==> config.mk <==
export PLATFORM = asap7
export DESIGN_NAME = vec_op_sequencer
export DESIGN_NICKNAME = d
export VERILOG_FILES = /design/src/rtl/vec_op_sequencer.sv
export SDC_FILE = /design/constraint.sdc
export NUM_CORES = 1
export LEC_CHECK = 0
export BUFFER_PORTS_ARGS = -buffer_cell BUFx2_ASAP7_75t_R
export CORE_ASPECT_RATIO = 1.5
export CORE_MARGIN = 1
export CORE_UTILIZATION = 42
export CORNER = TC
export DETAILED_ROUTE_END_ITERATION = 16
export PLACE_DENSITY = 0.83
export REMOVE_ABC_BUFFERS = 1
export SETUP_SLACK_MARGIN = 2.0
export SLEW_MARGIN = 40
export SYNTH_ARGS = -nofsm -noshare
export SYNTH_HDL_FRONTEND = slang
export SYNTH_SLANG_ARGS = --single-unit
==> constraint.sdc <==
# times in ps, capacitances in fF
create_clock -name clk -period 380 [get_ports clk]
set_input_delay 19 -clock clk [delete_from_list [all_inputs] [get_ports clk]]
set_output_delay 19 -clock clk [all_outputs]
set_load 2 [all_outputs]
==> src/rtl/vec_op_sequencer.sv <==
// Streams operand pairs from banks A/B through the combinational vector ALU into the result bank.
// Latency: read in cycle c, result write in cycle c+3; one element per clock, done pulse at cycle len+4.
// Backpressure: none downstream; abort cancels reads/writes the same cycle, start is taken only in IDLE.
module vec_op_sequencer #(
    parameter int ADDR_W = 10,
    parameter int DATA_W = 64
) (
    input  logic              clk,
    input  logic              rst_n,
    input  logic              start,
    input  logic [2:0]        opcode_in,
    input  logic [ADDR_W:0]   len_in,
    input  logic [DATA_W-1:0] q_in,
    input  logic [DATA_W-1:0] mu_in,
    input  logic              abort,
    output logic              rd_en,
    output logic [ADDR_W-1:0] rd_addr,
    input  logic [DATA_W-1:0] rd_a_data,
    input  logic [DATA_W-1:0] rd_b_data,
    output logic [2:0]        alu_opcode,
    output logic [DATA_W-1:0] alu_op_a,
    output logic [DATA_W-1:0] alu_op_b,
    output logic [DATA_W-1:0] alu_q,
    output logic [DATA_W-1:0] alu_mu,
    input  logic [DATA_W-1:0] alu_res,
    output logic              wr_en,
    output logic [ADDR_W-1:0] wr_addr,
    output logic [DATA_W-1:0] wr_data,
    output logic              busy,
    output logic              done,
    output logic              err
);

    localparam logic [1:0] ST_IDLE  = 2'd0;
    localparam logic [1:0] ST_RUN   = 2'd1;
    localparam logic [1:0] ST_DRAIN = 2'd2;
    localparam logic [1:0] ST_DONE  = 2'd3;

    localparam logic [2:0]      OP_MULT = 3'b010;
    localparam logic [ADDR_W:0] CNT_ONE = {{ADDR_W{1'b0}}, 1'b1};

    logic [1:0]        state;
    logic [1:0]        state_nxt;
    logic [ADDR_W:0]   len_q;
    logic [ADDR_W:0]   rd_cnt;

    // Pipeline: dat_* = bank data arriving, alu_* = operands at the ALU, wr_vld = result staged.
    logic              dat_vld;
    logic [ADDR_W-1:0] dat_addr;
    logic              alu_vld;
    logic [ADDR_W-1:0] alu_addr;
    logic              wr_vld;

    logic              accept;
    logic              legal;
    logic              kill;
    logic              last_rd;
    logic              last_wr;

    assign accept  = (state == ST_IDLE) && start;
    assign legal   = (opcode_in <= OP_MULT);
    assign kill    = abort && ((state == ST_RUN) || (state == ST_DRAIN));
    assign last_rd = ((rd_cnt + CNT_ONE) == len_q);
    assign last_wr = wr_vld && !alu_vld && !dat_vld;

    assign rd_en   = (state == ST_RUN) && !abort;
    assign rd_addr = rd_cnt[ADDR_W-1:0];
    assign wr_en   = wr_vld && !kill;
    assign busy    = (state == ST_RUN) || (state == ST_DRAIN);
    assign done    = (state == ST_DONE);

    always_comb begin
        state_nxt = state;
        case (state)
            ST_IDLE: begin
                if (start) begin
                    if (!legal || (len_in == '0)) begin
                        state_nxt = ST_DONE;
                    end else begin
                        state_nxt = ST_RUN;
                    end
                end
            end
            ST_RUN: begin
                if (kill) begin
                    state_nxt = ST_IDLE;
                end else if (last_rd) begin
                    state_nxt = ST_DRAIN;
                end
            end
            ST_DRAIN: begin
                if (kill) begin
                    state_nxt = ST_IDLE;
                end else if (last_wr) begin
                    state_nxt = ST_DONE;
                end
            end
            default: state_nxt = ST_IDLE;
        endcase
    end

    always_ff @(posedge clk or negedge rst_n) begin
        if (!rst_n) begin
            state <= ST_IDLE;
            err   <= 1'b0;
        end else begin
            state <= state_nxt;
            err   <= accept && !legal;
        end
    end

    // Command registers hold until the next accepted start, illegal ones included.
    always_ff @(posedge clk or negedge rst_n) begin
        if (!rst_n) begin
            alu_opcode <= '0;
            alu_q      <= '0;
            alu_mu     <= '0;
            len_q      <= '0;
        end else if (accept) begin
            alu_opcode <= opcode_in;
            alu_q      <= q_in;
            alu_mu     <= mu_in;
            len_q      <= len_in;
        end
    end

    // The counter stops on the last address so a full-length run never wraps.
    always_ff @(posedge clk or negedge rst_n) begin
        if (!rst_n) begin
            rd_cnt <= '0;
        end else if (accept) begin
            rd_cnt <= '0;
        end else if (rd_en && !last_rd) begin
            rd_cnt <= rd_cnt + CNT_ONE;
        end
    end

    always_ff @(posedge clk or negedge rst_n) begin
        if (!rst_n) begin
            dat_vld <= 1'b0;
            alu_vld <= 1'b0;
            wr_vld  <= 1'b0;
        end else begin
            dat_vld <= rd_en;
            alu_vld <= dat_vld && !kill;
            wr_vld  <= alu_vld && !kill;
        end
    end

    always_ff @(posedge clk or negedge rst_n) begin
        if (!rst_n) begin
            dat_addr <= '0;
            alu_addr <= '0;
            wr_addr  <= '0;
            alu_op_a <= '0;
            alu_op_b <= '0;
            wr_data  <= '0;
        end else begin
            if (rd_en) begin
                dat_addr <= rd_addr;
            end
            if (dat_vld) begin
                alu_addr <= dat_addr;
                alu_op_a <= rd_a_data;
                alu_op_b <= rd_b_data;
            end
            if (alu_vld) begin
                wr_addr <= alu_addr;
                wr_data <= alu_res;
            end
        end
    end

endmodule

# Word-level counts from Yosys, hierarchy flattened
# Index checks and enable logic that the tools add are counted.
# totals
regBits	381
wordCells	56
input_bits	338
out_inout_bits	348
# classes
n_eq_ne	7
order_cmp	1
reduce_logical	22
add_sub_neg	1
n_mux	9
# op_table
operator	n
$mux W11	2
$mux W2	6
$add A11 B1 Y11 const B	1
$eq A11 B11 Y1	1
$logic_not A11 Y1	1
$logic_and A1 B1 Y1	10
$logic_not A1 Y1	6
$ne A3 B3 Y1 const B	2
$pmux W2 S3	1
$eq A2 B2 Y1 const B	2
$le A3 B2 Y1 const B	1
$reduce_and A3 Y1	1
$eq A2 B1 Y1 const B	1
$logic_not A2 Y1	1
$logic_or A1 B1 Y1	2
$ne A2 B2 Y1 const B	1
$reduce_bool A2 Y1	1

# Depth between registers and ports, before layout
# Gate-level depths: netlist of the first run.
# logic_depth
word_depth	6
depth_mapped	11
ltp_nobuf	7

# Worst setup path after synthesis of the first run
# Ideal clock, no wire load.
# synth_timing
path_kind	register to register
start	register rd_cnt[5]
end	register rd_cnt[8]
path_buffers	4
path_stages_with_launch	12
arrival_ps	367.5
setup_slack_ps	-7.4
synth_period_minus_slack_ps	387.4
required_ps	360.1
setup_time_ps	19.9
path_cell_list	DFFASRHQNx1 > BUFx6f > OR4x1 > BUFx6f > OR5x1 > XNOR2x1 > OR4x1 > OA21x2 > BUFx6f > BUFx12f > NAND2x1 > AND3x2
# synth_between
elab_chain_cells	5
elab_cells_between_ends	7
classes_between	add/sub (1); eq/ne (1); mux (2); reduce/logical (3)
# synth_lines
element	line_no	source
start: declaration	45	logic [ADDR_W:0] rd_cnt;
start signal: assignment	134	rd_cnt <= rd_cnt + CNT_ONE;
$add A11 B1 Y11 (*)	63, 134	
$eq A11 B11 Y1	63	assign last_rd = ((rd_cnt + CNT_ONE) == len_q);
$logic_not A1 Y1	133	end else if (rd_en && !last_rd) begin
$logic_and A1 B1 Y1	133	
$reduce_bool A2 Y1 (no source line)	-	
# Mark *: on every way between the ends. The rest lies on a longest branch, timed or not. The select of a mux whose other input is x is not followed.
# A chain may end at the register's enable or synchronous reset.

# Worst setup path after layout of the first run
# layout_timing
start	register rd_cnt[3]
end	register rd_cnt[8]
# The elaborated chain is that of the path after synthesis.

==> flow_metrics.py, run 1 <==
metrics = {
    "global_routing": {
        "gr-usage-all-layers_pct": 13.98,
        "grt_max_degree": 89,
        "grt-ovfl-total": 0,
        "grt_pass1_vias": 21338,
        "grt_pass1_wl_um": 12110,
    },
    "placed_design": {
        "dpl.cell_count": 2891,
        "placed_area_um2": 312.6,
        "place_congestion": 0.6098,
        "post-place-ws_ps": -5.090,
        "port_buffers": 685,
        "place_hpwl_um": 5147,
    },
    "yosys": {
        "synth_xor_area_share_pct": 1.141,
        "syn_area_per_cell_um2": 0.1458,
        "yosys.cell_count.top_type": "DFFASRHQNx1",
        "synthFlopType": "DFFASRHQNx1",
        "synth_seq_area_share_pct": 59.49,
        "synth_compound_area_share_pct": 14.58,
        "synth_cell_types": 29,
        "synth_top_area_share_pct": 59.49,
        "synthAdderAreaFrac_pct": 0,
        "synth_comb_area_leader": "simple AND/OR/NAND/NOR gates",
        "synth_top_cells_by_count": "381 x DFFASRHQNx1, 362 x INVx1, 348 x AO21x1",
        "synthSimpleGateAreaFrac_pct": 15.00,
        "async_reset_ff_share_pct": 100.0,
        "synthTopCellsByArea": "DFFASRHQNx1 59%, AO21x1 13%, AND2x2 12%, INVx1 6.5%, BUFx2 2.8%",
        "yosys_register_bits": 381,
        "syn-instance-count": 1665,
        "syn_area_um2": 242.8,
        "yosys.area.top_type": "DFFASRHQNx1",
        "ys_warn_count": 1,
    },
    "pwr": {
        "power_frac_seq_pct": 32.8,
        "p_int_uw": 4223,
        "p_sw_share_pct": 36.68,
        "p_switching_uw": 2447,
        "p_clk_share_pct": 12.6,
        "p_per_area_nw_per_um2": 16270,
        "p_leak_uw": 0.3073,
        "peakVddDrop_mv": 7.076,
        "p_comb_share_pct": 54.6,
    },
    "clock_tree": {
        "path_clk_slew_ps": 18,
        "insertion_delay_ps": 91,
        "cts_max_path_buffers": 3,
        "clockRootBuffer": "BUFx8",
        "cts.sinks": 381,
        "cts_tree": "done",
        "htreeDepth": 1,
        "cts_made_buffers": 20,
    },
    "setup_path": {
        "critPathKind": "flip-flop to flip-flop",
        "arrival_ps": 446,
        "worst_setup_path_end_kind": "flip-flop",
        "worst_ep_required_time_ps": 452,
        "cp-start-kind": "flip-flop",
        "cp_max_fo": 7,
    },
    "sta": {
        "fmax_ghz": 2.671,
        "slew_headroom_pct": 25.28,
        "hold_viol": 0,
        "slew_viol_final": 0,
        "fin_crit_ps": 374.4,
        "worst_pin_slew_ps": 239.1,
        "fin_crit_sh_pct": 98.53,
        "rsz0062_at_grt": "yes",
        "hold_ws_ps": 2.997,
        "setup_violations": 0,
        "fin_skew_ps": 8.108,
        "worst_slack_ps": 5.602,
    },
    "finish": {
        "fin_nets": 4250,
        "fill_cells": 1720,
        "drive_above_1_share_pct": 60.30,
        "diodes": 0,
        "regArea_um2": 144.4,
        "postLayoutCellArea_um2": 409.9,
        "multiInputGateArea_um2": 74.59,
        "syn2layout_area_growth_pct": 68.83,
        "instances_no_fill": 4140,
    },
    "routing": {
        "routed_wl_um": 10360,
        "vias_per_cell": 6.569,
        "postRouteAntennaNets": 0,
        "drt_iter0_drc": 729,
        "first_pass_iters": 4,
        "wl_per_cell_um": 2.502,
        "via_count": 27195,
        "drc": 0,
    },
    "floorplanning": {
        "dieHeight_um": 31.45,
        "pin_count": 686,
        "core_um2": 571.6,
        "start_util_pct": 42.47,
        "rows": 108,
        "fp.dieW_um": 21.63,
        "fp.dieArea_um2": 680.2,
    },
    "hold_path": {
        "hold_class": "input port to flip-flop",
    },
    "run_status": {
        "outcome": "completed",
    },
    "run": {
        "maxCapViolCount": 0,
    },
}
registers in the layout (all words and copies together), names as in the netlist:
| register | cells |
|---|---|
| dat_vld | 1 |
| len_q | 11 |
| wr_data | 64 |
| wr_addr | 10 |
| alu_op_b | 64 |
| err | 1 |
| alu_q | 64 |
| wr_vld | 1 |
| alu_opcode | 3 |
| state | 2 |
| dat_addr | 10 |
| alu_vld | 1 |
| alu_op_a | 64 |
| alu_addr | 10 |
| alu_mu | 64 |
| rd_cnt | 11 |
worst paths after layout:
path                             start           end  slack, ps  cells after the start
min in group asynchronous        rst_n  alu_op_a[41]         12                      5
min                          len_in[2]      len_q[2]          3                      5
min reg2reg                alu_addr[7]    wr_addr[7]         65                      2
max in group asynchronous        rst_n  alu_op_b[35]        292                      5
max                          rd_cnt[3]     rd_cnt[8]          6                      9
max reg2reg                  rd_cnt[3]     rd_cnt[8]          6                      9
placed cells by master, fill, tap and decap left out, drive strengths merged:
master | Yosys | layout
XNOR2 | 8 | 8
AO21 | 348 | 348
AOI21 | 2 | 2
AO32 | 4 | 4
AND2 | 327 | 327
INV | 362 | 367
CKINVDC | 0 | 1
AND3 | 10 | 10
AO22 | 1 | 1
DFFASRHQN | 381 | 381
OR2 | 1 | 1
OR5 | 5 | 5
NOR3 | 2 | 2
BUF | 102 | 1975
XOR2 | 9 | 9
OR4 | 7 | 7
TIEHI | 1 | 381
NAND3 | 2 | 2
OAI21 | 3 | 3
NOR2 | 24 | 24
OR3 | 6 | 6
AO221 | 3 | 3
OA21 | 32 | 32
NAND2 | 25 | 25
cell families after synthesis:
kind of cell    count (synthesis)
buf+inv                       464
simple gates                  409
compound gates                393
flops                         381
xor+xnor                       17
other cells                     1
metal layers:
layer,up-vias,track usage [%],wire length (µm)
M3,3949,27.80,4889
M5,16,4.389,538
M2,13624,29.32,2604
M7,-,0,2
M6,6,0,2
M4,495,7.636,2322
M1,9105,-,-
worst max-delay path, stage by stage, from the launching register on:
cell and delay, ps:
DFFASRHQNx1 70, BUFx3 28, OR4x1 43, XNOR2x2 28, OR5x1 38, OR5x1 38, OA21x2 41, BUFx6f 27
NAND2x1 9, AND3x2 29
per-stage QoR:
stage,power [µW],utilization (%),setup TNS (ps)
4_1_cts,6197,63.74,0
3_5_place_dp,4952,54.69,-15.26
2_1_floorplan,4081,-,-133948
3_3_place_gp,4903,54.69,-2.359
5_1_grt,6807,71.71,0
6_report,6670,71.71,0
final cells by class:
| cell class | count | share of cell area (%) |
|---|---|---|
| timing repair buffer | 1947 | 35.06 |
| clock buffer | 28 | 1.825 |
| clock inverter | 6 | 0.1992 |
| multi-input combinational | 819 | 18.20 |
| tie | 381 | 4.066 |
| sequential | 381 | 35.24 |
| tap | 216 | 1.537 |
| inverter | 362 | 3.874 |
repair_timing:
| item | CTS | global route |
|---|---|---|
| hold buffers | 589 | 616 |
| endpoints found under the hold margin | 437 | 343 |
| pin swaps | 3 | 5 |
| setup buffers | 4 | 5 |
| setup endpoints to repair | 9 | 7 |
| cloned | 0 | 1 |
power groups by stage:
stage	clock (µW)	combinational (µW)	sequential, µW
4_1_cts	833	3230	2130
6_report	843	3640	2190
3_5_place_dp	0	2790	2160
5_1_grt	872	3730	2200
3_3_place_gp	0	2760	2150
2_1_floorplan	0	1910	2170
Power figures use the tool's default switching activity.
==> run 2, diff against run 1 <==
- ABC_CLOCK_PERIOD_IN_PS: unset -> 380
- GPL_TIMING_DRIVEN: unset -> 0
- SLEW_MARGIN: 40 -> unset
==> run 2 against run 1 <==
  * The flow now finishes with violations (negative setup slack)
  * Clock-buffer cell count is 2 lower
  * Sequential share of layout area is 0.52 points lower
  * Final cell count is 0.56% higher
  * Global-route usage is 0.15 points lower
  * Critical path type unchanged
  * Routed wire length is 1.4% higher
  * Sequential cell count stayed put
  * Clock skew is 0.76 ps higher
  * Highest routed layer unchanged
  * Sequential power hardly changed
  * Worst setup slack worse by 9.0 ps
==> flow_metrics.py, run 2 (synthesized netlist as in run 1, its figures left out) <==
metrics = {
    "run_status": {
        "outcome": "finished, violations left",
        "violations": "negative setup slack",
    },
    "clock_tree": {
        "cts_made_buffers": 20,
        "cts_max_path_buffers": 3,
        "cts.sinks": 381,
        "clockRootBuffer": "BUFx8",
        "cts_tree": "done",
        "insertion_delay_ps": 92,
        "path_clk_slew_ps": 19,
        "htreeDepth": 1,
    },
    "sta": {
        "worst_pin_slew_ps": 223.7,
        "fin_crit_ps": 383.4,
        "worst_slack_ps": -3.438,
        "setup_violations": 10,
        "hold_viol": 0,
        "slew_viol_final": 0,
        "fin_crit_sh_pct": 100.9,
        "fin_skew_ps": 8.871,
        "fmax_ghz": 2.608,
        "rsz0062_at_grt": "yes",
        "slew_headroom_pct": 30.10,
        "hold_ws_ps": 2.719,
    },
    "placed_design": {
        "placed_area_um2": 316.1,
        "port_buffers": 685,
        "place_hpwl_um": 5125,
        "place_congestion": 0.6050,
        "dpl.cell_count": 2881,
    },
    "run": {
        "maxCapViolCount": 0,
    },
    "global_routing": {
        "grt_max_degree": 98,
        "grt-ovfl-total": 0,
        "grt_pass1_vias": 21375,
        "gr-usage-all-layers_pct": 13.83,
        "grt_pass1_wl_um": 11960,
    },
    "setup_path": {
        "critPathKind": "flip-flop to flip-flop",
        "worst_ep_required_time_ps": 453,
        "arrival_ps": 456,
        "cp-start-kind": "flip-flop",
        "cp_max_fo": 6,
        "worst_setup_path_end_kind": "flip-flop",
    },
    "finish": {
        "mostFrequentLayoutCells": "1905 x BUFx2, 381 x DFFASRHQNx1, 381 x TIEHIx1",
        "drive_above_1_share_pct": 60.68,
        "diodes": 0,
        "fin_nets": 4276,
        "instances_no_fill": 4163,
        "syn2layout_area_growth_pct": 71.38,
        "postLayoutCellArea_um2": 416.1,
        "mostFrequentLayoutCell": "BUFx2",
    },
    "routing": {
        "routed_wl_um": 10510,
        "drc": 0,
        "drt_iter0_drc": 901,
        "postRouteAntennaNets": 0,
        "first_pass_iters": 4,
        "wl_per_cell_um": 2.524,
        "via_count": 27628,
        "vias_per_cell": 6.637,
    },
    "floorplanning": {
        "fp.dieArea_um2": 680.2,
        "fp.dieW_um": 21.63,
        "core_um2": 571.6,
        "dieHeight_um": 31.45,
        "rows": 108,
        "pin_count": 686,
        "start_util_pct": 42.47,
    },
    "pwr": {
        "p_per_area_nw_per_um2": 16260,
        "p_leak_uw": 0.3198,
        "p_total_uw": 6764,
        "peakVddDrop_mv": 5.338,
    },
    "hold_path": {
        "hold_class": "input port to flip-flop",
    },
}
==> run 2: layer usage <==
layer	vias up	wire length [µm]	GRT usage [%]
M6	2	6	0
M5	12	553	3.532
M2	13878	2621	27.83
M7	-	4	0.06498
M1	9154	-	-
M3	4072	4948	28.02
M4	510	2373	8.818
==> run 2: cell type report <==
type,instances,area (µm²)
inverters,362,15.94
clock inverters,5,0.6998
tie cells,381,16.66
well taps,216,6.299
fillers,1624,155.5
flip-flops and latches,381,144.4
repair buffers,1973,150.1
multi-input cells,819,74.93
clock buffers,26,7.028
==> run 2: critical path, stage by stage (launching register included) <==
cell	delay [ps]
DFFASRHQNx1	73
OR4x2	59
OR5x1	59
XNOR2x1	25
OR4x1	39
OA21x2	39
BUFx6f	28
NAND2x2	11
AND3x2	29
==> run 2: per-stage QoR <==
step / setup WS, ps / TNS (ps) / util (%)
global placement: -1116 / -342300 / 53.84
floorplan: -687.1 / -133948 / -
CTS: 0.9674 / 0 / 64.68
detailed placement: -53.08 / -1299 / 55.30
finish: -3.438 / -15.54 / 72.79
global route: -7.370 / -51.86 / 72.79
==> run 2: repair_timing <==
item,CTS,global route
pin swaps,11,6
hold buffers,591,627
setup buffers,26,6
gates resized for setup,6,4
setup endpoints to repair,100,31
hold endpoints to repair,473,347
gates cloned,1,0
==> run 2: worst paths after layout <==
path / startpoint / end / slack (ps) / cells after the start
worst max register to register: rd_cnt[4] / rd_cnt[8] / -3 / 8
max in group asynchronous: rst_n / alu_q[7] / 15 / 7
worst min-delay path: alu_res[8] / wr_data[8] / 3 / 5
min in group asynchronous: rst_n / wr_data[52] / 13 / 4
worst max-delay path: rd_cnt[4] / rd_cnt[8] / -3 / 8
worst min register to register: dat_addr[5] / alu_addr[5] / 65 / 2
==> run 2: power breakdown <==
group	switching (µW)	internal [µW]
clock	416	397
combinational	1810	1950
sequential	254	1940
total	2480	4280
==> run 3, diff against run 2 <==
- ABC_CLOCK_PERIOD_IN_PS: 380 -> 360
- PLACE_DENSITY: 0.83 -> 0.81
- clock period: 380 -> 360 ps (I/O delays scaled with it)
==> run 3 against run 2 <==
  * Largest power group unchanged
  * Clock power grew 9.5%
  * The run still ends with negative setup slack unresolved
  * Maximum frequency grew 0.33%
  * Utilization grew 0.21 points
  * Die area is the same
  * Global-route usage shrank 0.11 points
  * Sequential power grew 5%
  * Sequential cell count is the same
==> flow_metrics.py, run 3 (synthesized netlist as in run 1, its figures left out) <==
metrics = {
    "run_status": {
        "outcome": "finished, violations left",
        "violations": "negative setup slack",
    },
    "finish": {
        "drive_above_1_share_pct": 60.77,
        "fin_nets": 4283,
        "syn2layout_area_growth_pct": 71.86,
        "mostFrequentLayoutCell": "BUFx2",
        "diodes": 0,
        "mostFrequentLayoutCells": "1920 x BUFx2, 381 x DFFASRHQNx1, 381 x TIEHIx1",
        "instances_no_fill": 4172,
    },
    "pwr": {
        "p_total_uw": 7192,
        "p_sw_share_pct": 36.33,
        "p_leak_uw": 0.3207,
        "power_frac_seq_pct": 32.1,
        "p_per_area_nw_per_um2": 17240,
        "p_comb_share_pct": 55.5,
        "p_int_uw": 4579,
        "peakVddDrop_mv": 6.420,
        "p_switching_uw": 2613,
        "p_clk_share_pct": 12.4,
    },
    "sta": {
        "slew_headroom_pct": 20.44,
        "hold_viol": 0,
        "fmax_ghz": 2.616,
        "fin_crit_ps": 382.2,
        "slew_viol_final": 0,
        "worst_pin_slew_ps": 254.6,
        "worst_slack_ps": -22.19,
        "setup_violations": 18,
        "fin_skew_ps": 8.691,
        "setup_tns_ps": -203.5,
        "fin_crit_sh_pct": 106.2,
        "rsz0062_at_grt": "yes",
        "hold_ws_ps": 3.542,
    },
    "placed_design": {
        "dpl.cell_count": 2878,
        "port_buffers": 685,
        "place_congestion": 0.6093,
        "place_hpwl_um": 5131,
    },
    "routing": {
        "dr_wl_m4_um": 2339,
        "m2Wirelength_um": 2624,
        "wl_m3_um": 4904,
        "vias_per_cell": 6.575,
        "first_pass_iters": 4,
        "routed_wl_um": 10460,
        "postRouteAntennaNets": 0,
        "wl_per_cell_um": 2.506,
        "drc": 0,
        "drt_iter0_drc": 660,
        "via_count": 27432,
    },
    "floorplanning": {
        "rows": 108,
        "fp.dieW_um": 21.63,
        "start_util_pct": 42.47,
        "fp.dieArea_um2": 680.2,
        "core_um2": 571.6,
        "pin_count": 686,
        "dieHeight_um": 31.45,
    },
    "global_routing": {
        "grt_max_degree": 102,
        "gr-usage-all-layers_pct": 13.72,
        "grt-ovfl-total": 0,
        "grt_pass1_wl_um": 11870,
        "grt_pass1_vias": 21335,
    },
    "clock_tree": {
        "cts_tree": "done",
        "path_clk_slew_ps": 19,
        "cts_made_buffers": 20,
        "cts_max_path_buffers": 3,
        "cts.sinks": 381,
        "insertion_delay_ps": 92,
        "htreeDepth": 1,
        "clockRootBuffer": "BUFx8",
    },
    "setup_path": {
        "worst_setup_path_end_kind": "flip-flop",
        "startpoint": "rd_cnt[3]",
        "worst_r2r_endpoint": "rd_cnt[8]",
        "cp_slowest_cell": "DFFASRHQNx1",
        "worst_ep_required_time_ps": 433,
        "crit_chain": "OR5x2 -> OA21x2 -> OR5x1 -> OR5x1 -> OA21x2 -> BUFx6f -> NAND2x2 -> AND3x2",
        "cp_max_fo": 7,
        "reg2regPathDepth": 8,
        "arrival_ps": 455,
        "max_stage_delay_ps": 72,
        "rrSetupSlack_ps": -22,
        "critPathKind": "flip-flop to flip-flop",
        "r2r_start": "rd_cnt[3]",
        "cp-start-kind": "flip-flop",
    },
    "hold_path": {
        "hp-start": "alu_res[53]",
        "hold_end": "wr_data[53]",
        "hold_class": "input port to flip-flop",
        "hold_depth": 5,
    },
    "run": {
        "maxCapViolCount": 0,
    },
}
run 3: cell count changes in the layout (fill, tap and decap cells not counted), moves of 3 or more:
cell | previous run | this run
BUFx10 | 16 | 23
BUFx16f | 21 | 18
BUFx2 | 1905 | 1920
BUFx3 | 29 | 23
BUFx6f | 18 | 12
INVx3 | 4 | 1
run 3: area by class of cell:
class | count | area, µm²
timing repair buffer | 1980 | 150.9
clock buffer | 31 | 7.859
clock inverter | 2 | 0.2187
inverter | 362 | 15.92
multi-input combinational | 819 | 74.98
tie | 381 | 16.66
fill | 1590 | 154.4
tap | 216 | 6.299
sequential | 381 | 144.4
run 3: per-stage QoR:
stage / cell area (µm²) / worst slack [ps] / utilization (%)
3_3_place_gp: 307.7 / -1114 / 53.84
5_1_grt: 417.2 / -31.94 / 73.00
6_report: 417.2 / -22.19 / 73.00
4_1_cts: 369.9 / -16.30 / 64.71
2_1_floorplan: 251.5 / -707.1 / -
3_5_place_dp: 316.1 / -75.26 / 55.30
run 3: critical path: cells and delay by family (launching register included):
family,cells,cell delay [ps]
AOI/OAI and AO/OA,2,67
DFF,1,72
and+or+nand+nor,5,193
buffers and inverters,1,27
run 3: worst max-delay path by stage:
| stage | slack [ps] | end | depth (start not counted) |
|---|---|---|---|
| detailed placement | -75 | rd_cnt[5] | 7 |
| global route | -32 | rd_cnt[9] | 8 |
| CTS | -16 | rd_cnt[8] | 8 |
| global placement | -1114 | state[0] | 3 |
| finish | -22 | rd_cnt[8] | 8 |
| floorplan | -707 | state[0] | 3 |
run 3: power groups by stage:
stage	Combinational, µW	Sequential [µW]	Clock [µW]
global route	4090	2320	920
CTS	3520	2250	883
global placement	2890	2340	0
finish	3990	2310	890
detailed placement	3010	2290	0
floorplan	2010	2300	0
run 3: layer usage:
layer | part of all wire (%) | GRT usage [%]
M5 | 5.4 | 3.725
M6 | 0.12 | 0
M2 | 25 | 27.47
M4 | 22 | 8.430
M3 | 47 | 28.04
M7 | 0.12 | 0
run 3: timing repair:
item	4_1_cts	5_1_grt
hold endpoints to repair	466	351
setup endpoints to repair	80	119
pin swaps	12	2
resized for setup	9	1
hold buffers	589	644
setup buffers	25	3
